Note: the PDK is modified. The flow below ran on ASAP7 with modified .lib files, in which the cells' delays, pin capacitances and power were randomly rescaled. The results are therefore not those of the original ASAP7. The other PDK files (.lef, .gds, wire RC) are unchanged.

[src/rtl/ctrl_pipe_pkg.sv]
// Shared widths, stage payload structs and bubble constants for the control pipeline.
package ctrl_pipe_pkg;

  localparam int unsigned IE_W      = 32;
  localparam int unsigned MEM_W     = 32;
  localparam int unsigned WB_W      = 32;
  localparam int unsigned REG_W     = 5;
  localparam int unsigned CNT_W_DEF = 16;

  localparam logic [REG_W-1:0] REG_ZERO = 5'd0;

  // ID/EX payload: carries every control word plus the hazard-relevant flags
  typedef struct packed {
    logic             valid;
    logic [IE_W-1:0]  ie_ctrl;
    logic [MEM_W-1:0] mem_ctrl;
    logic [WB_W-1:0]  wb_ctrl;
    logic [REG_W-1:0] dest;
    logic             reg_write;
    logic             mem_read;
  } ex_stage_t;

  // EX/MEM payload: IE word has been consumed, load flag no longer needed
  typedef struct packed {
    logic             valid;
    logic [MEM_W-1:0] mem_ctrl;
    logic [WB_W-1:0]  wb_ctrl;
    logic [REG_W-1:0] dest;
    logic             reg_write;
  } mem_stage_t;

  // MEM/WB payload: only what the register-file write needs
  typedef struct packed {
    logic             valid;
    logic [WB_W-1:0]  wb_ctrl;
    logic [REG_W-1:0] dest;
    logic             reg_write;
  } wb_stage_t;

  localparam ex_stage_t  BUBBLE_EX  = '0;
  localparam mem_stage_t BUBBLE_MEM = '0;
  localparam wb_stage_t  BUBBLE_WB  = '0;

endpackage

[src/rtl/ctrl_pipe_if.sv]
// Decode-to-pipeline bus: decoder control words in, per-stage control words out.
interface ctrl_pipe_if import ctrl_pipe_pkg::*; #(
  parameter int unsigned CNT_W = CNT_W_DEF
) ();

  logic             id_valid;
  logic [IE_W-1:0]  id_ie_ctrl;
  logic [MEM_W-1:0] id_mem_ctrl;
  logic [WB_W-1:0]  id_wb_ctrl;
  logic [REG_W-1:0] id_dest;
  logic             id_reg_write;
  logic             id_mem_read;
  logic [REG_W-1:0] id_src_a;
  logic [REG_W-1:0] id_src_b;
  logic             id_uses_b;
  logic             ex_flush;
  logic             mem_stall;

  logic             stall_id;
  logic             ex_valid;
  logic [IE_W-1:0]  ex_ie_ctrl;
  logic [MEM_W-1:0] ex_mem_ctrl;
  logic [WB_W-1:0]  ex_wb_ctrl;
  logic [REG_W-1:0] ex_dest;
  logic             mem_valid;
  logic [MEM_W-1:0] mem_mem_ctrl;
  logic [WB_W-1:0]  mem_wb_ctrl;
  logic [REG_W-1:0] mem_dest;
  logic             wb_valid;
  logic [WB_W-1:0]  wb_wb_ctrl;
  logic [REG_W-1:0] wb_dest;
  logic             wb_reg_write;
  logic [CNT_W-1:0] bubble_cnt;

  // Decoder / pipeline-control side
  modport master (
    output id_valid, id_ie_ctrl, id_mem_ctrl, id_wb_ctrl, id_dest, id_reg_write,
           id_mem_read, id_src_a, id_src_b, id_uses_b, ex_flush, mem_stall,
    input  stall_id, ex_valid, ex_ie_ctrl, ex_mem_ctrl, ex_wb_ctrl, ex_dest,
           mem_valid, mem_mem_ctrl, mem_wb_ctrl, mem_dest,
           wb_valid, wb_wb_ctrl, wb_dest, wb_reg_write, bubble_cnt
  );

  // Control pipeline side
  modport slave (
    input  id_valid, id_ie_ctrl, id_mem_ctrl, id_wb_ctrl, id_dest, id_reg_write,
           id_mem_read, id_src_a, id_src_b, id_uses_b, ex_flush, mem_stall,
    output stall_id, ex_valid, ex_ie_ctrl, ex_mem_ctrl, ex_wb_ctrl, ex_dest,
           mem_valid, mem_mem_ctrl, mem_wb_ctrl, mem_dest,
           wb_valid, wb_wb_ctrl, wb_dest, wb_reg_write, bubble_cnt
  );

endinterface

[src/rtl/ctrl_pipe_hazard.sv]
// Load-use interlock: a load in EX whose destination feeds the ID instruction.
module ctrl_pipe_hazard import ctrl_pipe_pkg::*; (
  input  logic             ex_valid,
  input  logic             ex_mem_read,
  input  logic [REG_W-1:0] ex_dest,
  input  logic             id_valid,
  input  logic [REG_W-1:0] id_src_a,
  input  logic [REG_W-1:0] id_src_b,
  input  logic             id_uses_b,
  output logic             stall_id_c
);

  logic src_match;

  // src_b only matters when the instruction actually reads it
  assign src_match  = (ex_dest == id_src_a) || (id_uses_b && (ex_dest == id_src_b));

  // $0 is never a real producer, so loads into it never interlock
  assign stall_id_c = ex_valid && ex_mem_read && (ex_dest != REG_ZERO) && id_valid && src_match;

endmodule

[src/rtl/ctrl_pipe.sv]
// ID/EX, EX/MEM, MEM/WB control-word pipeline with stall, flush and bubble counting.
// Control-word widths are fixed by ctrl_pipe_pkg; only the counter width is a parameter.
module ctrl_pipe import ctrl_pipe_pkg::*; #(
  parameter int unsigned CNT_W = CNT_W_DEF
) (
  input  logic        clk,
  input  logic        rst,
  ctrl_pipe_if.slave  bus
);

  ex_stage_t        ex_q;
  ex_stage_t        id_entry;
  mem_stage_t       mem_q;
  wb_stage_t        wb_q;
  logic [CNT_W-1:0] bubble_q;
  logic             stall_id_c;

  ctrl_pipe_hazard u_hazard (
    .ex_valid    (ex_q.valid),
    .ex_mem_read (ex_q.mem_read),
    .ex_dest     (ex_q.dest),
    .id_valid    (bus.id_valid),
    .id_src_a    (bus.id_src_a),
    .id_src_b    (bus.id_src_b),
    .id_uses_b   (bus.id_uses_b),
    .stall_id_c  (stall_id_c)
  );

  // Candidate ID/EX payload; an invalid decode slot becomes a clean bubble
  always_comb begin
    id_entry = BUBBLE_EX;
    if (bus.id_valid) begin
      id_entry.valid     = 1'b1;
      id_entry.ie_ctrl   = bus.id_ie_ctrl;
      id_entry.mem_ctrl  = bus.id_mem_ctrl;
      id_entry.wb_ctrl   = bus.id_wb_ctrl;
      id_entry.dest      = bus.id_dest;
      id_entry.reg_write = bus.id_reg_write;
      id_entry.mem_read  = bus.id_mem_read;
    end
  end

  // Stage registers and bubble counter: reset > mem_stall > flush/interlock > advance
  always_ff @(posedge clk) begin
    if (rst) begin
      ex_q     <= BUBBLE_EX;
      mem_q    <= BUBBLE_MEM;
      wb_q     <= BUBBLE_WB;
      bubble_q <= '0;
    end else if (!bus.mem_stall) begin
      mem_q <= '{valid:     ex_q.valid,
                 mem_ctrl:  ex_q.mem_ctrl,
                 wb_ctrl:   ex_q.wb_ctrl,
                 dest:      ex_q.dest,
                 reg_write: ex_q.reg_write};
      wb_q  <= '{valid:     mem_q.valid,
                 wb_ctrl:   mem_q.wb_ctrl,
                 dest:      mem_q.dest,
                 reg_write: mem_q.reg_write};
      if (bus.ex_flush || stall_id_c) begin
        ex_q <= BUBBLE_EX;
        if (bubble_q != {CNT_W{1'b1}}) begin
          bubble_q <= bubble_q + CNT_W'(1);
        end
      end else begin
        ex_q <= id_entry;
      end
    end
  end

  // Stage outputs
  assign bus.stall_id     = stall_id_c;
  assign bus.ex_valid     = ex_q.valid;
  assign bus.ex_ie_ctrl   = ex_q.ie_ctrl;
  assign bus.ex_mem_ctrl  = ex_q.mem_ctrl;
  assign bus.ex_wb_ctrl   = ex_q.wb_ctrl;
  assign bus.ex_dest      = ex_q.dest;
  assign bus.mem_valid    = mem_q.valid;
  assign bus.mem_mem_ctrl = mem_q.mem_ctrl;
  assign bus.mem_wb_ctrl  = mem_q.wb_ctrl;
  assign bus.mem_dest     = mem_q.dest;
  assign bus.wb_valid     = wb_q.valid;
  assign bus.wb_wb_ctrl   = wb_q.wb_ctrl;
  assign bus.wb_dest      = wb_q.dest;
  assign bus.wb_reg_write = wb_q.valid & wb_q.reg_write & (wb_q.dest != REG_ZERO);
  assign bus.bubble_cnt   = bubble_q;

endmodule
[src/flat_wrapper.sv]
// flat-port wrapper written by rule: the top's interface ports become plain ports
module ctrl_pipe_flat import ctrl_pipe_pkg::*;
#(
  parameter int unsigned CNT_W = CNT_W_DEF
)
  (clk, rst, bus_id_valid, bus_id_ie_ctrl, bus_id_mem_ctrl, bus_id_wb_ctrl, bus_id_dest, bus_id_reg_write, bus_id_mem_read, bus_id_src_a, bus_id_src_b, bus_id_uses_b, bus_ex_flush, bus_mem_stall, bus_stall_id, bus_ex_valid, bus_ex_ie_ctrl, bus_ex_mem_ctrl, bus_ex_wb_ctrl, bus_ex_dest, bus_mem_valid, bus_mem_mem_ctrl, bus_mem_wb_ctrl, bus_mem_dest, bus_wb_valid, bus_wb_wb_ctrl, bus_wb_dest, bus_wb_reg_write, bus_bubble_cnt);
  ctrl_pipe_if #(.CNT_W(CNT_W)) bus_i ();
  input  logic clk;
  input  logic rst;
  input wire logic [$bits(bus_i.id_valid)-1:0] bus_id_valid;
  input wire logic [$bits(bus_i.id_ie_ctrl)-1:0] bus_id_ie_ctrl;
  input wire logic [$bits(bus_i.id_mem_ctrl)-1:0] bus_id_mem_ctrl;
  input wire logic [$bits(bus_i.id_wb_ctrl)-1:0] bus_id_wb_ctrl;
  input wire logic [$bits(bus_i.id_dest)-1:0] bus_id_dest;
  input wire logic [$bits(bus_i.id_reg_write)-1:0] bus_id_reg_write;
  input wire logic [$bits(bus_i.id_mem_read)-1:0] bus_id_mem_read;
  input wire logic [$bits(bus_i.id_src_a)-1:0] bus_id_src_a;
  input wire logic [$bits(bus_i.id_src_b)-1:0] bus_id_src_b;
  input wire logic [$bits(bus_i.id_uses_b)-1:0] bus_id_uses_b;
  input wire logic [$bits(bus_i.ex_flush)-1:0] bus_ex_flush;
  input wire logic [$bits(bus_i.mem_stall)-1:0] bus_mem_stall;
  output wire logic [$bits(bus_i.stall_id)-1:0] bus_stall_id;
  output wire logic [$bits(bus_i.ex_valid)-1:0] bus_ex_valid;
  output wire logic [$bits(bus_i.ex_ie_ctrl)-1:0] bus_ex_ie_ctrl;
  output wire logic [$bits(bus_i.ex_mem_ctrl)-1:0] bus_ex_mem_ctrl;
  output wire logic [$bits(bus_i.ex_wb_ctrl)-1:0] bus_ex_wb_ctrl;
  output wire logic [$bits(bus_i.ex_dest)-1:0] bus_ex_dest;
  output wire logic [$bits(bus_i.mem_valid)-1:0] bus_mem_valid;
  output wire logic [$bits(bus_i.mem_mem_ctrl)-1:0] bus_mem_mem_ctrl;
  output wire logic [$bits(bus_i.mem_wb_ctrl)-1:0] bus_mem_wb_ctrl;
  output wire logic [$bits(bus_i.mem_dest)-1:0] bus_mem_dest;
  output wire logic [$bits(bus_i.wb_valid)-1:0] bus_wb_valid;
  output wire logic [$bits(bus_i.wb_wb_ctrl)-1:0] bus_wb_wb_ctrl;
  output wire logic [$bits(bus_i.wb_dest)-1:0] bus_wb_dest;
  output wire logic [$bits(bus_i.wb_reg_write)-1:0] bus_wb_reg_write;
  output wire logic [$bits(bus_i.bubble_cnt)-1:0] bus_bubble_cnt;
  assign bus_i.id_valid = bus_id_valid;
  assign bus_i.id_ie_ctrl = bus_id_ie_ctrl;
  assign bus_i.id_mem_ctrl = bus_id_mem_ctrl;
  assign bus_i.id_wb_ctrl = bus_id_wb_ctrl;
  assign bus_i.id_dest = bus_id_dest;
  assign bus_i.id_reg_write = bus_id_reg_write;
  assign bus_i.id_mem_read = bus_id_mem_read;
  assign bus_i.id_src_a = bus_id_src_a;
  assign bus_i.id_src_b = bus_id_src_b;
  assign bus_i.id_uses_b = bus_id_uses_b;
  assign bus_i.ex_flush = bus_ex_flush;
  assign bus_i.mem_stall = bus_mem_stall;
  assign bus_stall_id = bus_i.stall_id;
  assign bus_ex_valid = bus_i.ex_valid;
  assign bus_ex_ie_ctrl = bus_i.ex_ie_ctrl;
  assign bus_ex_mem_ctrl = bus_i.ex_mem_ctrl;
  assign bus_ex_wb_ctrl = bus_i.ex_wb_ctrl;
  assign bus_ex_dest = bus_i.ex_dest;
  assign bus_mem_valid = bus_i.mem_valid;
  assign bus_mem_mem_ctrl = bus_i.mem_mem_ctrl;
  assign bus_mem_wb_ctrl = bus_i.mem_wb_ctrl;
  assign bus_mem_dest = bus_i.mem_dest;
  assign bus_wb_valid = bus_i.wb_valid;
  assign bus_wb_wb_ctrl = bus_i.wb_wb_ctrl;
  assign bus_wb_dest = bus_i.wb_dest;
  assign bus_wb_reg_write = bus_i.wb_reg_write;
  assign bus_bubble_cnt = bus_i.bubble_cnt;
  ctrl_pipe #(.CNT_W(CNT_W)) u_core (.clk(clk), .rst(rst), .bus(bus_i));
endmodule
[config.mk]
export PLATFORM = asap7
export DESIGN_NAME = ctrl_pipe_flat
export DESIGN_NICKNAME = d
export VERILOG_FILES = /design/src/rtl/ctrl_pipe_pkg.sv /design/src/rtl/ctrl_pipe_if.sv /design/src/rtl/ctrl_pipe_hazard.sv /design/src/rtl/ctrl_pipe.sv /design/src/flat_wrapper.sv
export SDC_FILE = /design/constraint.sdc
export NUM_CORES = 1
export LEC_CHECK = 0
export ABC_AREA = 1
export BC_NLDM_LIB_FILES = /design/modified/asap7sc7p5t_AO_RVT_FF_nldm_211120.lib /design/modified/asap7sc7p5t_INVBUF_RVT_FF_nldm_220122.lib /design/modified/asap7sc7p5t_OA_RVT_FF_nldm_211120.lib /design/modified/asap7sc7p5t_SIMPLE_RVT_FF_nldm_211120.lib /design/modified/asap7sc7p5t_SEQ_RVT_FF_nldm_220123.lib
export BUFFER_PORTS_ARGS = -buffer_cell BUFx2_ASAP7_75t_R
export CAP_MARGIN = 20
export CORE_MARGIN = 0.75
export CORE_UTILIZATION = 41
export CORNER = BC
export CTS_CLUSTER_SIZE = 25
export DETAILED_ROUTE_END_ITERATION = 8
export PLACE_DENSITY = 0.65
export SKIP_CTS_REPAIR_TIMING = 1
export SKIP_LAST_GASP = 1
export SYNTH_ARGS = -nofsm -noshare
export SYNTH_HDL_FRONTEND = slang
export SYNTH_SLANG_ARGS = --single-unit
[constraint.sdc]
# times in ps, capacitances in fF
create_clock -name clk -period 660 [get_ports clk]
set_clock_uncertainty 10 [all_clocks]
set_input_delay 99 -clock clk [delete_from_list [all_inputs] [get_ports clk]]
set_output_delay 99 -clock clk [all_outputs]
set_load 5 [all_outputs]
[asap7_excerpts/config.mk]
# From asap7/config.mk (excerpt)
# The design's config.mk overrides what is set with ?=.
export DONT_USE_CELLS          = *x1p*_ASAP7* *xp*_ASAP7*
export DONT_USE_CELLS          += SDF* ICG*
export IO_PLACER_H             ?= M4
export IO_PLACER_V             ?= M5
export MIN_ROUTING_LAYER       ?= M2
export MIN_CLK_ROUTING_LAYER   ?= M4
export MAX_ROUTING_LAYER       ?= M7
[asap7_excerpts/tech.lef]
# From asap7/lef/asap7_tech_1x_201209.lef (excerpt)
LAYER M1
  TYPE ROUTING ;
  DIRECTION VERTICAL ;
  PITCH 0.036 ;
  WIDTH 0.018 ;
END M1
LAYER M2
  TYPE ROUTING ;
  DIRECTION HORIZONTAL ;
  WIDTH 0.018 ;
  PITCH 0.045 0.036 ;
END M2
LAYER M3
  TYPE ROUTING ;
  DIRECTION VERTICAL ;
  PITCH 0.036 ;
  WIDTH 0.018 ;
END M3
LAYER M4
  TYPE ROUTING ;
  DIRECTION HORIZONTAL ;
  PITCH 0.048 ;
  WIDTH 0.024 ;
END M4
LAYER M5
  TYPE ROUTING ;
  DIRECTION VERTICAL ;
  PITCH 0.048 ;
  WIDTH 0.024 ;
END M5
LAYER M6
  TYPE ROUTING ;
  DIRECTION HORIZONTAL ;
  PITCH 0.064 ;
  WIDTH 0.032 ;
END M6
LAYER M7
  TYPE ROUTING ;
  DIRECTION VERTICAL ;
  PITCH 0.064 ;
  WIDTH 0.032 ;
  TYPE ROUTING ;
  DIRECTION VERTICAL ;
END M7
# From asap7/lef/asap7sc7p5t_28_R_1x_220121a.lef (excerpt)
SITE asap7sc7p5t
  CLASS CORE ;
  SIZE 0.054 BY 0.270 ;
END asap7sc7p5t
[asap7_excerpts/setRC.tcl]
# From asap7/setRC.tcl (excerpt)
# kohm/um and fF/um, for estimates until the routed wires are extracted.
set_layer_rc -layer M2 -resistance 4.62311E-02 -capacitance 1.84542E-01
set_layer_rc -layer M3 -resistance 3.63251E-02 -capacitance 1.53955E-01
set_layer_rc -layer M4 -resistance 2.03083E-02 -capacitance 1.89434E-01
set_layer_rc -layer M5 -resistance 1.93005E-02 -capacitance 1.71593E-01
set_layer_rc -layer M6 -resistance 1.18619E-02 -capacitance 1.76146E-01
set_layer_rc -layer M7 -resistance 1.25311E-02 -capacitance 1.47030E-01
set_wire_rc -signal -resistance 3.23151E-02 -capacitance 1.73323E-01
set_wire_rc -clock -resistance 5.13971E-02 -capacitance 1.44549E-01
[asap7_excerpts/modified/cells.lib]
/* modified .lib: these are not the original PDK's values */
/* An excerpt, not the whole library; the values are the modified ones that the flow read. It holds,
   for a selection of cell families, the type with the most instances after synthesis of the first
   run. Some cells of the worst setup path after synthesis of the first run are included. Delay
   tables are given for some arcs of that path, cut to the rows and columns near its slews and
   loads. Further tables are examples, with their first few index points only. All files have the
   units and conditions of the first. Everything else is left out. */
/* /design/modified/asap7sc7p5t_AO_RVT_FF_nldm_211120.lib (modified) */
library (asap7sc7p5t_AO_RVT_FF_nldm_211120) {
  delay_model : table_lookup;
  capacitive_load_unit (1,ff);
  leakage_power_unit : "1pW";
  time_unit : "1ps";
  voltage_unit : "1V";
  input_threshold_pct_fall : 50;
  input_threshold_pct_rise : 50;
  nom_voltage : 0.77;
  output_threshold_pct_fall : 50;
  output_threshold_pct_rise : 50;
  slew_lower_threshold_pct_fall : 10;
  slew_lower_threshold_pct_rise : 10;
  slew_upper_threshold_pct_fall : 90;
  slew_upper_threshold_pct_rise : 90;
  lu_table_template (delay_template_7x7_x1) {
    variable_1 : input_net_transition;
    variable_2 : total_output_net_capacitance;
  }
  cell (AOI21x1_ASAP7_75t_R) {
    area : 0.11664;
    leakage_power () {
      value : 88.0639;
    }
    pin (Y) {
      direction : output;
      function : "(!A1 * !B) + (!A2 * !B)";
      timing () {
        related_pin : "A2";
        timing_sense : negative_unate;
        timing_type : combinational;
        cell_fall (delay_template_7x7_x1) {
          index_1 ("20, 40, 80");
          index_2 ("0.36, 0.72");
          values ( \
            "7.71541, 8.75242", \
            "9.33556, 10.6293", \
            "11.2635, 12.9114" \
          );
        }
      }
    }
    pin (A1) {
      direction : input;
      capacitance : 1.41336;
      rise_capacitance : 1.39454;
      fall_capacitance : 1.41336;
    }
    pin (A2) {
      direction : input;
      capacitance : 1.24234;
      rise_capacitance : 1.24128;
      fall_capacitance : 1.24234;
    }
    pin (B) {
      direction : input;
      capacitance : 1.41545;
      rise_capacitance : 1.41545;
      fall_capacitance : 1.41261;
    }
  }
}
/* /design/modified/asap7sc7p5t_INVBUF_RVT_FF_nldm_220122.lib (modified) */
library (asap7sc7p5t_INVBUF_RVT_FF_nldm_211120) {
  lu_table_template (delay_template_7x7_x1) {
    variable_1 : input_net_transition;
    variable_2 : total_output_net_capacitance;
  }
  power_lut_template (power_template_7x7_x1) {
    variable_1 : input_transition_time;
    variable_2 : total_output_net_capacitance;
  }
  cell (BUFx2_ASAP7_75t_R) {
    area : 0.0729;
    leakage_power () {
      value : 113.942;
    }
    pin (Y) {
      direction : output;
      function : "A";
      timing () {
        related_pin : "A";
        timing_sense : positive_unate;
        timing_type : combinational;
        cell_rise (delay_template_7x7_x1) {
          index_1 ("5, 10");
          index_2 ("2.88, 5.76");
          values ( \
            "21.6585, 27.5231", \
            "23.8551, 29.7233" \
          );
        }
      }
      internal_power () {
        related_pin : "A";
        rise_power (power_template_7x7_x1) {
          index_1 ("5, 10, 20");
          index_2 ("1.44, 2.88, 5.76");
          values ( \
            "0.380769, 0.398145, 0.416588", \
            "0.369371, 0.384502, 0.402059", \
            "0.359695, 0.370265, 0.37967" \
          );
        }
      }
    }
    pin (A) {
      direction : input;
      capacitance : 0.473174;
      rise_capacitance : 0.473174;
      fall_capacitance : 0.472899;
    }
  }
  cell (BUFx3_ASAP7_75t_R) {
    area : 0.08748;
    pin (Y) {
      direction : output;
      function : "A";
      timing () {
        related_pin : "A";
        timing_sense : positive_unate;
        timing_type : combinational;
        cell_fall (delay_template_7x7_x1) {
          index_1 ("10, 20, 40, 80");
          index_2 ("2.88, 5.76, 11.52");
          values ( \
            "22.0231, 25.8979, 32.7613", \
            "26.4283, 30.3103, 37.192", \
            "33.1667, 37.2209, 44.2381", \
            "42.6119, 46.8969, 54.0786" \
          );
        }
      }
    }
    pin (A) {
      direction : input;
      capacitance : 0.568681;
      rise_capacitance : 0.56856;
      fall_capacitance : 0.568681;
    }
  }
  cell (INVx1_ASAP7_75t_R) {
    area : 0.04374;
    leakage_power () {
      value : 21.2005;
    }
    pin (Y) {
      direction : output;
      function : "!A";
      timing () {
        related_pin : "A";
        timing_sense : negative_unate;
        timing_type : combinational;
        cell_fall (delay_template_7x7_x1) {
          index_1 ("5, 10, 20");
          index_2 ("2.88, 5.76");
          values ( \
            "12.5509, 21.155", \
            "14.6669, 23.1872", \
            "18.523, 27.4115" \
          );
        }
      }
    }
    pin (A) {
      direction : input;
      capacitance : 0.840971;
      rise_capacitance : 0.840924;
      fall_capacitance : 0.840971;
    }
  }
}
/* /design/modified/asap7sc7p5t_OA_RVT_FF_nldm_211120.lib (modified) */
library (asap7sc7p5t_OA_RVT_FF_nldm_211120) {
  lu_table_template (delay_template_7x7_x1) {
    variable_1 : input_net_transition;
    variable_2 : total_output_net_capacitance;
  }
  power_lut_template (power_template_7x7_x1) {
    variable_1 : input_transition_time;
    variable_2 : total_output_net_capacitance;
  }
  cell (OA21x2_ASAP7_75t_R) {
    area : 0.10206;
    leakage_power () {
      value : 111.289;
    }
    pin (Y) {
      direction : output;
      function : "(A1 * B) + (A2 * B)";
      timing () {
        related_pin : "A1";
        timing_sense : positive_unate;
        timing_type : combinational;
        cell_rise (delay_template_7x7_x1) {
          index_1 ("5, 10");
          index_2 ("1.44, 2.88, 5.76");
          values ( \
            "17.3581, 20.1666, 24.9774", \
            "18.9801, 21.7892, 26.5962" \
          );
        }
      }
      internal_power () {
        related_pin : "B";
        when : "(!A1 * A2)";
        rise_power (power_template_7x7_x1) {
          index_1 ("5, 10");
          index_2 ("1.44, 2.88");
          values ( \
            "0.296274, 0.309985", \
            "0.288223, 0.301024" \
          );
        }
      }
    }
    pin (A1) {
      direction : input;
      capacitance : 0.661642;
      rise_capacitance : 0.652828;
      fall_capacitance : 0.661642;
    }
    pin (A2) {
      direction : input;
      capacitance : 0.693884;
      rise_capacitance : 0.693884;
      fall_capacitance : 0.69381;
    }
    pin (B) {
      direction : input;
      capacitance : 0.680863;
      rise_capacitance : 0.680863;
      fall_capacitance : 0.6733;
    }
  }
}
/* /design/modified/asap7sc7p5t_SIMPLE_RVT_FF_nldm_211120.lib (modified) */
library (asap7sc7p5t_SIMPLE_RVT_FF_nldm_250407) {
  lu_table_template (delay_template_7x7) {
    variable_1 : input_net_transition;
    variable_2 : total_output_net_capacitance;
  }
  cell (AND2x2_ASAP7_75t_R) {
    area : 0.08748;
    cell_leakage_power : 79.5089;
    leakage_power () {
      value : 79.5089;
    }
    pin (Y) {
      direction : output;
      function : "(A * B)";
      timing () {
        related_pin : "A";
        timing_sense : positive_unate;
        timing_type : combinational;
        cell_fall (delay_template_7x7) {
          index_1 ("20, 40");
          index_2 ("1.44, 2.88");
          values ( \
            "25.7604, 28.695", \
            "32.6061, 35.6702" \
          );
        }
      }
    }
    pin (A) {
      direction : input;
      capacitance : 0.503319;
      rise_capacitance : 0.503319;
      fall_capacitance : 0.49327;
    }
    pin (B) {
      direction : input;
      capacitance : 0.51354;
      rise_capacitance : 0.512764;
      fall_capacitance : 0.51354;
    }
  }
  cell (NAND2x1_ASAP7_75t_R) {
    area : 0.08748;
    cell_leakage_power : 70.1019;
    leakage_power () {
      value : 70.1019;
    }
    pin (Y) {
      direction : output;
      function : "(!A) + (!B)";
    }
    pin (A) {
      direction : input;
      capacitance : 0.927923;
      rise_capacitance : 0.927923;
      fall_capacitance : 0.898967;
    }
    pin (B) {
      direction : input;
      capacitance : 0.929273;
      rise_capacitance : 0.927888;
      fall_capacitance : 0.929273;
    }
  }
  cell (NAND3x1_ASAP7_75t_R) {
    area : 0.16038;
    pin (Y) {
      direction : output;
      function : "(!A) + (!B) + (!C)";
      timing () {
        related_pin : "C";
        timing_sense : negative_unate;
        timing_type : combinational;
        cell_rise (delay_template_7x7) {
          index_1 ("10, 20, 40");
          index_2 ("0.72, 1.44, 2.88");
          values ( \
            "16.3778, 19.0716, 24.3059", \
            "20.8059, 23.5568, 28.8045", \
            "27.9221, 31.4151, 37.6186" \
          );
        }
      }
    }
    pin (A) {
      direction : input;
      capacitance : 1.22178;
      rise_capacitance : 1.21799;
      fall_capacitance : 1.22178;
    }
    pin (B) {
      direction : input;
      capacitance : 1.18849;
      rise_capacitance : 1.18849;
      fall_capacitance : 1.14989;
    }
    pin (C) {
      direction : input;
      capacitance : 1.14673;
      rise_capacitance : 1.14673;
      fall_capacitance : 1.10399;
    }
  }
  cell (NOR2x1_ASAP7_75t_R) {
    area : 0.08748;
    cell_leakage_power : 41.7443;
    leakage_power () {
      value : 41.7443;
    }
    pin (Y) {
      direction : output;
      function : "(!A * !B)";
      timing () {
        related_pin : "A";
        timing_sense : negative_unate;
        timing_type : combinational;
        cell_rise (delay_template_7x7) {
          index_1 ("5, 10");
          index_2 ("0.72, 1.44");
          values ( \
            "8.85511, 11.3205", \
            "10.4457, 12.9898" \
          );
        }
      }
    }
    pin (A) {
      direction : input;
      capacitance : 1.01318;
      rise_capacitance : 0.979058;
      fall_capacitance : 1.01318;
    }
    pin (B) {
      direction : input;
      capacitance : 1.0269;
      rise_capacitance : 1.0269;
      fall_capacitance : 1.02507;
    }
  }
  cell (OR5x1_ASAP7_75t_R) {
    area : 0.11664;
    cell_leakage_power : 58.0817;
    leakage_power () {
      value : 58.0817;
    }
    pin (Y) {
      direction : output;
      function : "(A) + (B) + (C) + (D) + (E)";
      timing () {
        related_pin : "A";
        timing_sense : positive_unate;
        timing_type : combinational;
        cell_rise (delay_template_7x7) {
          index_1 ("5, 10");
          index_2 ("0.72, 1.44, 2.88");
          values ( \
            "15.2666, 17.9943, 22.9441", \
            "17.2012, 19.9284, 24.8901" \
          );
        }
      }
    }
    pin (A) {
      direction : input;
      capacitance : 0.555993;
      rise_capacitance : 0.555993;
      fall_capacitance : 0.554127;
    }
    pin (B) {
      direction : input;
      capacitance : 0.512028;
      rise_capacitance : 0.500862;
      fall_capacitance : 0.512028;
    }
    pin (C) {
      direction : input;
      capacitance : 0.510065;
      rise_capacitance : 0.498356;
      fall_capacitance : 0.510065;
    }
    pin (D) {
      direction : input;
      capacitance : 0.510462;
      rise_capacitance : 0.497845;
      fall_capacitance : 0.510462;
    }
    pin (E) {
      direction : input;
      capacitance : 0.550416;
      rise_capacitance : 0.536995;
      fall_capacitance : 0.550416;
    }
  }
  cell (XOR2x2_ASAP7_75t_R) {
    area : 0.16038;
    cell_leakage_power : 116.713;
    leakage_power () {
      value : 116.713;
    }
    pin (Y) {
      direction : output;
      function : "(A * !B) + (!A * B)";
      timing () {
        related_pin : "A";
        timing_sense : non_unate;
        timing_type : combinational;
        cell_rise (delay_template_7x7) {
          index_1 ("5, 10, 20");
          index_2 ("1.44, 2.88, 5.76");
          values ( \
            "21.3585, 23.7489, 27.8181", \
            "22.7152, 25.1094, 29.1778", \
            "25.0748, 27.471, 31.5419" \
          );
        }
      }
    }
    pin (A) {
      direction : input;
      capacitance : 0.896243;
      rise_capacitance : 0.826847;
      fall_capacitance : 0.896243;
    }
    pin (B) {
      direction : input;
      capacitance : 0.973566;
      rise_capacitance : 0.973566;
      fall_capacitance : 0.96768;
    }
  }
}
/* /design/modified/asap7sc7p5t_SEQ_RVT_FF_nldm_220123.lib (modified) */
library (asap7sc7p5t_SEQ_RVT_FF_nldm_220123) {
  lu_table_template (delay_template_7x7) {
    variable_1 : input_net_transition;
    variable_2 : total_output_net_capacitance;
  }
  power_lut_template (passive_power_template_7x1) {
    variable_1 : input_transition_time;
  }
  cell (DFFHQNx1_ASAP7_75t_R) {
    area : 0.2916;
    leakage_power () {
      value : 159.74;
    }
    pin (QN) {
      direction : output;
      function : "IQN";
      timing () {
        related_pin : "CLK";
        timing_sense : non_unate;
        timing_type : rising_edge;
        cell_rise (delay_template_7x7) {
          index_1 ("5, 10, 20");
          index_2 ("0.72, 1.44, 2.88");
          values ( \
            "39.8308, 43.7617, 50.1888", \
            "41.6868, 45.5708, 52.0052", \
            "44.7122, 48.6455, 55.0714" \
          );
        }
      }
    }
    pin (CLK) {
      direction : input;
      capacitance : 0.50113;
      rise_capacitance : 0.496751;
      fall_capacitance : 0.50113;
      internal_power () {
        when : "(!D * !QN)";
        fall_power (passive_power_template_7x1) {
          index_1 ("5, 10, 20");
          values ( \
            "0.759136, 0.753008, 0.747554" \
          );
        }
      }
    }
    pin (D) {
      direction : input;
      capacitance : 0.596496;
      rise_capacitance : 0.596496;
      fall_capacitance : 0.594486;
    }
    ff (IQN,IQNN) {
      clocked_on : "CLK";
      next_state : "!D";
    }
  }
}
# results with the modified .lib
After elaboration in Yosys (flattened, before gate mapping)
Cells that the tools add are included.
{"block": "word_totals", "reg_bits": 230, "latchBits": 0, "mem_bits_rw": 0, "mem_bits_ro": 0, "inputBits": 119, "output_inout_bits": 228, "wordCells": 36, "n_memories": 0}
{"block": "op_classes", "add_sub_neg": 1, "n_mul": 0, "n_div": 0, "order_cmp": 0, "eq_ne": 3, "n_shift": 0, "mux": 2, "bitwise_logic": 3, "n_reduce_logical": 10}
{"cell": "104-bit 2-to-1 mux", "count": 2}
{"cell": "16-bit by 1-bit adder with 16-bit output, second input constant", "count": 1}
{"cell": "16-bit inequality test, second input constant", "count": 1}
{"cell": "5-bit equality test", "count": 2}
{"cell": "5-bit nonzero test", "count": 2}
{"cell": "1-bit logical AND", "count": 5}
{"cell": "3-bit AND reduction", "count": 1}
{"cell": "1-bit bitwise AND", "count": 2}
{"cell": "1-bit logical OR", "count": 2}
{"cell": "1-bit NOT", "count": 1}

Logic depth before layout (Yosys ltp)
Gate-level depths: netlist of the first run.
{"block": "depth", "word_depth": 6, "mapped_depth": 10, "ltp_nobuf": 9}

By module
A second synthesis of the first run with hierarchy kept.
{"block": "unflattened", "hier_cells": 1313, "hier_area_um2": 157.027}
{"module": "ctrl_pipe", "n_inst": 1, "cells_each": 1290, "area_each_um2": 154.038, "seq_area_each_um2": 67.068}
{"module": "ctrl_pipe_hazard", "n_inst": 1, "cells_each": 23, "area_each_um2": 2.989, "seq_area_each_um2": 0.000}

Least setup slack after synthesis of the first run
No wires, ideal clock.
{"block": "synth_timing", "kind": "input port to flip-flop", "start": "in bus_mem_stall", "end": "reg u_core.ex_q (netlist bit u_core.bus.ex_ie_ctrl[11])", "setup_time_ps": 14.8, "t_arrival_ps": 296.4, "required_time_ps": 635.2, "path_slack_ps": 338.8, "stages": 8, "path_buffers": 4, "cell_sequence": "BUFx2 -> INVx1 -> AND2x2 -> BUFx2 -> BUFx3 -> BUFx3 -> NAND3x1 -> AOI21x1"}
{"element": "start: declaration", "line_no": "flat_wrapper.sv:21", "text": "input wire logic [$bits(bus_i.mem_stall)-1:0] bus_mem_stall;"}
{"element": "end signal: assignment", "line_no": "ctrl_pipe.sv:66", "text": "ex_q <= id_entry;"}
{"element": "end: declaration", "line_no": "ctrl_pipe.sv:11", "text": "ex_stage_t ex_q;"}

Worst setup path after layout of the first run
{"block": "layout_timing", "start": "reg u_core.ex_q (netlist bit u_core.bus.ex_dest[4])", "end": "out bus_stall_id"}
{"block": "layout_via", "elab_chain_cells": 4, "elab_cells_between_ends": 8, "classes_between": "eq/ne (2); reduce/logical (6)"}
{"element": "5-bit equality test / 5-bit nonzero test (equally long branches)", "line_no": "ctrl_pipe_hazard.sv:16, ctrl_pipe_hazard.sv:19"}
{"element": "1-bit logical AND, on equally long branches", "line_no": "ctrl_pipe_hazard.sv:16, ctrl_pipe_hazard.sv:19"}
{"element": "1-bit logical OR / 1-bit logical AND (equally long branches)", "line_no": "ctrl_pipe_hazard.sv:16, ctrl_pipe_hazard.sv:19"}
{"element": "1-bit logical AND (*)", "line_no": "ctrl_pipe_hazard.sv:19", "text": "assign stall_id_c = ex_valid && ex_mem_read && (ex_dest != REG_ZERO) && id_valid && src_match;"}
{"element": "end: declaration", "line_no": "flat_wrapper.sv:22", "text": "output wire logic [$bits(bus_i.stall_id)-1:0] bus_stall_id;"}
Mark *: on every way between the ends. The rest lies on a longest branch, timed or not.

Cells and area after synthesis of the first run, for the excerpt's cell types
{"cell": "BUFx2", "count": 273, "total_area_um2": 19.902}
{"cell": "INVx1", "count": 234, "total_area_um2": 10.235}
{"cell": "DFFHQNx1", "count": 230, "total_area_um2": 67.068}
{"cell": "OA21x2", "count": 217, "total_area_um2": 22.147}
{"cell": "NAND2x1", "count": 128, "total_area_um2": 11.197}
{"cell": "AOI21x1", "count": 123, "total_area_um2": 14.347}
{"cell": "NAND3x1", "count": 106, "total_area_um2": 17.000}
{"cell": "BUFx3", "count": 18, "total_area_um2": 1.575}
{"cell": "XOR2x2", "count": 16, "total_area_um2": 2.566}
{"cell": "NOR2x1", "count": 14, "total_area_um2": 1.225}
{"cell": "AND2x2", "count": 3, "total_area_um2": 0.262}
{"cell": "OR5x1", "count": 1, "total_area_um2": 0.117}
{"cell": "other types (15)", "count": 43, "total_area_um2": 5.482}
{"cell": "all cells", "count": 1406, "total_area_um2": 173.123}

Slew, load and delay along the worst setup path after synthesis of the first run
No wires, ideal clock.
{"block": "synth_path_start", "kind": "input port to flip-flop", "input_arrival_ps": 99.0}
{"cell": "BUFx2", "arc": "A to Y", "edges": "rise to rise", "in_slew_ps": 0.0, "output_load_fF": 3.68, "arc_delay_ps": 21.1, "out_arrival_ps": 120.1}
{"cell": "INVx1", "arc": "A to Y", "edges": "rise to fall", "in_slew_ps": 20.0, "output_load_fF": 3.86, "arc_delay_ps": 21.5, "out_arrival_ps": 141.6}
{"cell": "AND2x2", "arc": "A to Y", "edges": "fall to fall", "in_slew_ps": 29.1, "output_load_fF": 0.47, "arc_delay_ps": 26.9, "out_arrival_ps": 168.5}
{"cell": "BUFx2", "arc": "A to Y", "edges": "fall to fall", "in_slew_ps": 7.3, "output_load_fF": 3.17, "arc_delay_ps": 24.0, "out_arrival_ps": 192.4}
{"cell": "BUFx3", "arc": "A to Y", "edges": "fall to fall", "in_slew_ps": 15.9, "output_load_fF": 7.45, "arc_delay_ps": 30.5, "out_arrival_ps": 223.0}
{"cell": "BUFx3", "arc": "A to Y", "edges": "fall to fall", "in_slew_ps": 22.3, "output_load_fF": 11.04, "arc_delay_ps": 37.4, "out_arrival_ps": 260.4}
{"cell": "NAND3x1", "arc": "C to Y", "edges": "fall to rise", "in_slew_ps": 30.6, "output_load_fF": 1.24, "arc_delay_ps": 26.9, "out_arrival_ps": 287.2}
{"cell": "AOI21x1", "arc": "A2 to Y", "edges": "rise to fall", "in_slew_ps": 28.8, "output_load_fF": 0.59, "arc_delay_ps": 9.2, "out_arrival_ps": 296.4}
{"block": "synth_path_end", "t_arrival_ps": 296.4, "required_time_ps": 635.2, "path_slack_ps": 338.8}

# results with the modified .lib
==> metrics, run 1 <==
status finished, final reports clean; largest net degree at the start of global routing between 90 and 100; Worst slew margin 10.9%; Hold Path Depth 3; flop2flop setup slack 291 ps; Worst Setup Path Type flip-flop to primary output; Setup TNS Final 0 ps; synth unique cells 27; Slew Viols, Final 0; die width 22.0 µm; Starting Density a little over two fifths; total CTS buffers 34; layout cell share with drive strength beyond 1 43.8%; Setup crit end kind primary output; first-pass GRT wire length 5440 µm; Maximum Capacitance Violations 0; FP Rows 75; vias 10900; Layout Nets 1628; Worst-Margin Slew between 200 and 300 ps; GPL Wtd Cong 0.553; dpl hpwl around 2600 µm; syn avg cell area 0.123 µm²; Synth Instances 1406; worst hold path type primary input to flip-flop; Antenna diodes 0; CTS HTree Levels 2; # IOs around 350; # setup viols final 0; synth-to-layout area growth 10.4%; Max Clk Rate 2.49 GHz; CTS Buffer Depth 3; Power Total 1.51 mW; Detail Route Antenna Nets 0; CTS clock-pin slew for the worst setup and hold paths 16 ps; GRT Total Usage approximately 8.8%; vias in the first global route 10400; Crit Path Max Fanout 4; post-synth net total 1525; vias per cell 6.52; clock latency on the worst-skew pair 102 ps; DR WL M3 about 1600 µm; port bufs ~350; fin util 46.0%; Leak about 130 nW; final hold violations 0; post-synthesis sequential area ratio 38.7%; RSZ-0062 raised after global routing false; dominant synthesized flop cell DFFHQNx1; wire length on M2 1360 µm; YS warnings 1; M4 wire len between 400 and 500 µm; Syn Std Cell Area 173 µm²; CTS tree done; most common cell after layout, fill and taps aside BUFx2; complex-gate fraction of the synthesized area approximately 22%; wire per inst 2.13 µm; die height 22.0 µm; CP required 551 ps; R2R cell count 10; Adder-Cell Fraction of Synth Area 0%; simple-gate share of the synthesized area 18.1%; Post-route DRC 0; final worst-path cycle share between 60 and 70%; XOR/XNOR share of the synthesized area 2.04%; Worst Path Arrival 293 ps; final wirelength 3580 µm; #FFs+latches synth 230; Peak VDD IR 3.03 mV; # clock sinks 230; initial drt markers 146; Async S/R FF share, synth 0%; DRT Pass-1 Iters 4; P per Cell Area about 8000 mW/mm²; Core ar. 416 µm²; DIE AREA 486 µm²; root buf cell BUFx4; main combinational cell family by area after synthesis compound AO/OA/AOI/OAI gates; gr ovfl total 0; post-route minimum period 402 ps; crit path launch type flip-flop; most frequent cells in the layout 344 x BUFx2, 232 x INVx1, 230 x DFFHQNx1
[final cells by class]
cell class                 count  area (µm²)
tap                          150        4.37
fill                        2119         224
timing repair buffer         363        27.5
sequential                   230        67.1
multi-input combinational    645        73.7
clock buffer                  53        7.86
clock inverter                 3       0.175
inverter                     235        10.4
[path summary, 6_finish.rpt]
path	from	endpoint
worst min-delay path	bus_id_wb_ctrl[3]	u_core.bus.ex_wb_ctrl[3]$_SDFFE_PP0N_
worst max register to register	u_core.bus.ex_dest[4]$_SDFFE_PP0N_	u_core.bus.ex_mem_ctrl[28]$_SDFFE_PP0N_
worst max-delay path	u_core.bus.ex_dest[4]$_SDFFE_PP0N_	bus_stall_id
worst min register to register	u_core.ex_q[1]$_SDFFE_PP0N_	u_core.mem_q[0]$_SDFFE_PP0N_
[metrics by stage]
| step | hold slack (ps) | std cells | area (µm²) | setup slack (ps) |
|---|---|---|---|---|
| 2_1_floorplan | 30.4 | 1406 | 173 | 339 |
| 3_3_place_gp | 31.3 | 1622 | 183 | 198 |
| 3_5_place_dp | 31.2 | 1623 | 183 | 199 |
| 4_1_cts | 4.65 | 1679 | 191 | 250 |
| 5_1_grt | 0.527 | 1679 | 191 | 238 |
| 6_report | 11.4 | 1679 | 191 | 258 |
[critical path, cell delays in order, from the launching register on]
cell	delay [ps]
DFFHQNx1	62
XOR2x2	27
NAND2x1	13
NOR2x1	11
NAND2x1	13
NAND2x1	15
NAND2x1	14
INVx1	9
BUFx2	29
[cell usage after synthesis, drive strengths merged (2+ instances only)]
cell type	instances	share of area [%]
XNOR2	6	0.56
NAND3	107	10
INV	235	5.9
AND2	3	0.15
AO21	5	0.25
DFFHQN	230	39
AOI21	123	8.3
OAI21	16	1.1
XOR2	16	1.5
BUF	296	13
OA21	217	13
NOR2	16	0.88
NAND2	129	6.6
AND3	2	0.10
NOR3	2	0.26
[cell families after synthesis]
kind of cell,Yosys count
AOI/OAI and AO/OA,361
xor gates and xnor gates,22
buffers and inverters,531
DFF,230
and+or+nand+nor,262
[state kept, by name, summed over array words and instances, names as in the netlist]
| name | flops |
|---|---|
| u_core.bus.bubble_cnt | 16 |
| u_core.bus.ex_dest | 5 |
| u_core.bus.ex_ie_ctrl | 32 |
| u_core.bus.ex_mem_ctrl | 32 |
| u_core.bus.ex_valid | 1 |
| u_core.bus.ex_wb_ctrl | 32 |
| u_core.bus.mem_dest | 5 |
| u_core.bus.mem_mem_ctrl | 32 |
| u_core.bus.mem_valid | 1 |
| u_core.bus.mem_wb_ctrl | 32 |
| u_core.bus.wb_dest | 5 |
| u_core.bus.wb_valid | 1 |
| u_core.bus.wb_wb_ctrl | 32 |
| u_core.ex_q | 2 |
| u_core.mem_q | 1 |
| u_core.wb_q | 1 |
[power by group]
| group | internal [mW] | switching (mW) | leakage [nW] |
|---|---|---|---|
| Combinational | 0.119 | 0.120 | 77.4 |
| Clock | 0.502 | 0.190 | 8.77 |
| Sequential | 0.569 | 0.00729 | 39.8 |
[layer usage]
| metal | GRT usage, % | vias to the layer above | share of wire, % |
|---|---|---|---|
| M7 | 0 | - | 0 |
| M6 | 0 | 0 | 0.084 |
| M5 | 2.91 | 2 | 5.4 |
| M4 | 4.20 | 234 | 11 |
| M3 | 16.9 | 647 | 45 |
| M2 | 19.2 | 5680 | 38 |
| M1 | - | 4386 | - |
No activity file was read; power rests on OpenSTA's default activity.
==> inputs of run 2 (changes only) <==
- ABC_AREA: 1 -> 0
- PLACE_DENSITY: 0.65 -> 0.67
- clock period: 660 -> 380 ps (I/O delays scaled with it)
# results with the modified .lib
==> metrics, run 2 <==
status finished with violations; failing checks hold timing; root buf cell BUFx4; dominant synthesized flop cell DFFHQNx1; top-count cell post-synth BUFx2; YS warnings 1; DIE AREA 409 µm²; Synth Instances 1165; Synth top area share a little under half; vias in the first global route about 9100; complex-gate fraction of the synthesized area between 10% and 20%; placed cells 1381; Core ar. 348 µm²; final wirelength 3120 µm; dpl hpwl approximately 2100 µm; Layout Nets 1683; setup ws final 15.7 ps; Peak VDD IR 5.00 mV; final hold violations 12; CTS tree done; Starting Density about two fifths; pre-CTS setup slack 29.7 ps; worst hold path type primary input to flip-flop; Synth area leader DFFHQNx1; post-route minimum period 364 ps; CTS Buffer Depth 3; Setup crit end kind primary output; post-synthesis sequential area ratio between 40 and 50%; Syn Std Cell Area 144 µm²; GR Util M3 15.4%; Worst-Margin Slew 241 ps; Crit path largest cell delay 55 ps; Post-route DRC 0; RSZ-0062 raised after global routing false; FP Rows slightly below 70; final instance area 181 µm²; Max Clk Rate around 2.7 GHz; crit path launch type flip-flop; GRT Total Usage 8.04%; Worst slew margin between 20% and 30%; main combinational cell family by area after synthesis buffers and inverters; post-synth net total 1284; die width 20.2 µm; Worst Setup Path Type flip-flop to primary output; # setup viols final 0; Detail Route Antenna Nets 0; CTS clock-pin slew for the worst setup and hold paths between 15 and 20 ps; non-filler cells, final 1721; Antenna diodes 0; Top Usage Layer GRT M2; most common cell after layout, fill and taps aside BUFx2; synth-to-layout area growth 26.0%; Worst Path Arrival 297 ps; XOR/XNOR share of the synthesized area less than 1%; final worst-path cycle share 95.9%; initial drt markers 308; M2 GRT Util 16.6%; Slew Viols, Final 0; top cells by count, synth 272 x BUFx2, 238 x INVx1, 230 x DFFHQNx1; gr ovfl total 0; Adder-Cell Fraction of Synth Area 0%; syn avg cell area about 0.12 µm²; vias 10900; synth unique cells 31; Setup TNS Final 0 ps; simple-gate share of the synthesized area 10.6%; clock latency on the worst-skew pair 106 ps; vias per cell 6.34; largest net degree at the start of global routing 109; #FFs+latches synth 230; Crit Path Max Fanout 4; Maximum Capacitance Violations 0; CP required 313 ps; layout cell share with drive strength beyond 1 between 50% and 60%; worst-path cell chain XOR2x2, AND5x2, AO31x2, AND2x2, BUFx2; first-pass GRT wire length 4400 µm; Worst path slowest cell DFFHQNx1; Async S/R FF share, synth 0%; P per Cell Area 14200 mW/mm²; # clock sinks 230; wire per inst 1.81 µm; die height between 20 and 25 µm; most frequent cells in the layout 633 x BUFx2, 237 x INVx1, 229 x DFFHQNx1; DRT Pass-1 Iters 4; port bufs ~350; total CTS buffers 31; WHS -44.0 ps; # IOs 347; GPL Wtd Cong 0.556; GRT M4 Usage 4.30%; CTS HTree Levels 1; Leak 127 nW; DP Area approximately 150 µm²; Synth area leaders DFFHQNx1 47%, BUFx2 14%, OA211x2 9.1%
## run 2: cell count changes after synthesis, moves of 10 or more
cell	delta
OAI21x1	-16
AND3x1	+11
AOI21x1	-122
AO32x1	+103
NAND3x1	-106
OA21x2	-214
BUFx3	-18
XOR2x2	-10
OA211x2	+112
## run 2: area by class of cell
type | count | area, µm²
repair buffers | 649 | 48.0
inverters | 238 | 10.4
well taps | 138 | 4.02
multi-input cells | 414 | 44.1
flip-flops and latches | 230 | 67.1
clock inverters | 2 | 0.131
clock buffers | 50 | 7.54
fillers | 1713 | 167
## run 2: logic make-up after synthesis
logic type | after synthesis
compound gates | 237
xor+xnor | 8
buf+inv | 521
flops | 230
simple gates | 169
## run 2: layer usage
layer  routed length [µm]  share of wire, %
M7                      0                 0
M6                      0                 0
M5                    188               6.0
M2                   1040                33
M4                    344                11
M3                   1550                50
## run 2: final timing paths
check	slack, ps	depth (start not counted)	startpoint	end
setup reg to reg	30	8	u_core.bus.ex_dest[2]$_SDFFE_PP0N_	u_core.bus.ex_ie_ctrl[5]$_SDFFE_PP0N_
hold / removal	-44	2	bus_id_dest[3]	u_core.bus.ex_dest[3]$_SDFFE_PP0N_
hold reg to reg	45	1	u_core.bus.bubble_cnt[14]$_SDFFE_PP0P_	u_core.bus.bubble_cnt[14]$_SDFFE_PP0P_
setup / recovery	16	5	u_core.bus.ex_dest[2]$_SDFFE_PP0N_	bus_stall_id
## run 2: worst max-delay path: cells and delay by family, from the launching register on
family | cells | cell delay, ps
DFF | 1 | 55
buffers and inverters | 1 | 28
and+or+nand+nor | 2 | 57
AOI/OAI and AO/OA | 1 | 23
xor gates and xnor gates | 1 | 27
## run 2: metrics by stage
step	utilization [%]	power, mW
4_1_cts	46.0	2.50
5_1_grt	52.1	2.63
6_report	52.1	2.57
3_3_place_gp	43.8	1.36
3_5_place_dp	43.8	1.36
2_1_floorplan	-	1.31
## run 2: report_power, final
part / switching (mW) / internal, mW / total (mW)
logic: 0.160 / 0.239 / 0.399
registers: 0.0222 / 0.988 / 1.01
clock network: 0.318 / 0.843 / 1.16
==> inputs of run 3 (changes only) <==
- BUFFER_PORTS_ARGS: -buffer_cell BUFx2_ASAP7_75t_R -> -buffer_cell BUFx3_ASAP7_75t_R
# results with the modified .lib
==> metrics, run 3 (synthesis results as in run 2) <==
status finished with violations; failing checks hold timing; WHS -44.7 ps; Int Pwr around 2.0 mW; most frequent cells in the layout 355 x BUFx3, 288 x BUFx2, 237 x INVx1; die width 20.2 µm; port bufs 346; CTS Buffer Depth 3; Setup TNS Final 0 ps; CTS HTree Levels 1; clock power share between 40% and 50%; Worst-Margin Slew 246 ps; worst-path cell chain XOR2x1, AND5x2, AO31x2, AND2x2, BUFx3; total CTS buffers 30; GPL Wtd Cong 0.560; Slew Viols, Final 0; NetSw 482 µW; placed cells 1382; initial drt markers 256; # IOs between 300 and 400; Sw Ratio 19.5%; non-filler cells, final 1712; vias per cell 6.35; Setup crit end kind primary output; root buf cell BUFx4; Layout Nets 1683; Peak VDD IR 3.61 mV; setup ws final between 15 and 20 ps; RSZ-0062 raised after global routing false; largest net degree at the start of global routing 93; Core ar. approximately 350 µm²; Leak 138 nW; GRT Total Usage 8.08%; CTS tree done; vias ~11000; # clock sinks 230; Post-route DRC 0; Starting Density 41.4%; Worst path slowest cell DFFHQNx1; FP Rows 69; clock latency on the worst-skew pair 106 ps; worst hold path type primary input to flip-flop; P per Cell Area 13300 mW/mm²; DIE AREA 409 µm²; wire per inst approximately 1.8 µm; crit path launch type flip-flop; gr ovfl total 0; vias in the first global route 8910; die height 20.2 µm; Crit path largest cell delay approximately 63 ps; final hold violations 11; dpl hpwl between 2000 and 2500 µm; Max Clk Rate between 2 and 3 GHz; Worst Path Arrival 296 ps; post-route minimum period 363 ps; first-pass GRT wire length 4350 µm; fin util a little over half; pre-CTS setup slack 48.0 ps; Worst slew margin 23.2%; layout cell share with drive strength beyond 1 a little over half; Logic pwr share 17.7%; Crit Path Max Fanout 5; final wirelength approximately 3100 µm; sequential power share 40.9%; DP Area 158 µm²; Worst Setup Path Type flip-flop to primary output; most common cell after layout, fill and taps aside BUFx3; Detail Route Antenna Nets 0; crit path buf inv count 1; CP top delay family flip-flops; final instance area roughly 190 µm²; # setup viols final 0; CTS clock-pin slew for the worst setup and hold paths 16 ps; synth-to-layout area growth 28.6%; Maximum Capacitance Violations 0; Antenna diodes 0; final worst-path cycle share 95.7%; CP required ~310 ps; DRT Pass-1 Iters 4
-- run 3: final timing paths --
path / from / to / slack (ps) / cells past startpoint
worst max-delay path: u_core.bus.ex_dest[4]$_SDFFE_PP0N_ / bus_stall_id / 17 / 5
worst min-delay path: bus_id_mem_ctrl[0] / u_core.bus.ex_mem_ctrl[0]$_SDFFE_PP0N_ / -45 / 2
worst max register to register: u_core.bus.ex_dest[4]$_SDFFE_PP0N_ / u_core.bus.ex_wb_ctrl[18]$_SDFFE_PP0N_ / 46 / 8
worst min register to register: u_core.bus.bubble_cnt[14]$_SDFFE_PP0P_ / u_core.bus.bubble_cnt[14]$_SDFFE_PP0P_ / 45 / 1
-- run 3: final cells by class --
type / instances / area, µm²
multi-input cells: 414 / 44.1
repair buffers: 650 / 53.1
flip-flops and latches: 230 / 67.1
fillers: 1706 / 163
inverters: 238 / 10.4
well taps: 138 / 4.02
clock buffers: 42 / 6.42
-- run 3: metrics by stage --
step                      power (mW)  hold slack [ps]
final                           2.47            -44.7
after global routing            2.53            -52.5
after CTS                       2.40            -52.1
after detailed placement        1.40             45.0
after global placement          1.40             45.0
after floorplan                 1.31             39.3
-- run 3: power by group through the flow --
stage               Combinational (mW)  Sequential (mW)  Clock (mW)
finish                           0.438             1.01        1.02
global placement                 0.356             1.04           0
CTS                              0.357             1.01        1.03
global route                     0.450             1.01        1.07
detailed placement               0.357             1.04           0
floorplan                        0.270             1.04           0
-- run 3: layer usage --
| layer | wire length [µm] | track usage (%) | vias to the layer above |
|---|---|---|---|
| M1 | - | - | 4383 |
| M2 | 1080 | 16.8 | 5560 |
| M3 | 1520 | 15.3 | 676 |
| M4 | 356 | 4.28 | 257 |
| M5 | 186 | 3.47 | 0 |
| M6 | 0 | 0 | 0 |
| M7 | 0 | 0 | - |
-- run 3: worst reg2reg max path: cells and delay by family (launching register included) --
family / cells / stage delay, ps
AO/OA/AOI/OAI: 3 / 87
XOR/XNOR: 1 / 21
buffers and inverters: 2 / 71
flip-flops: 1 / 63
AND/OR/NAND/NOR: 2 / 80
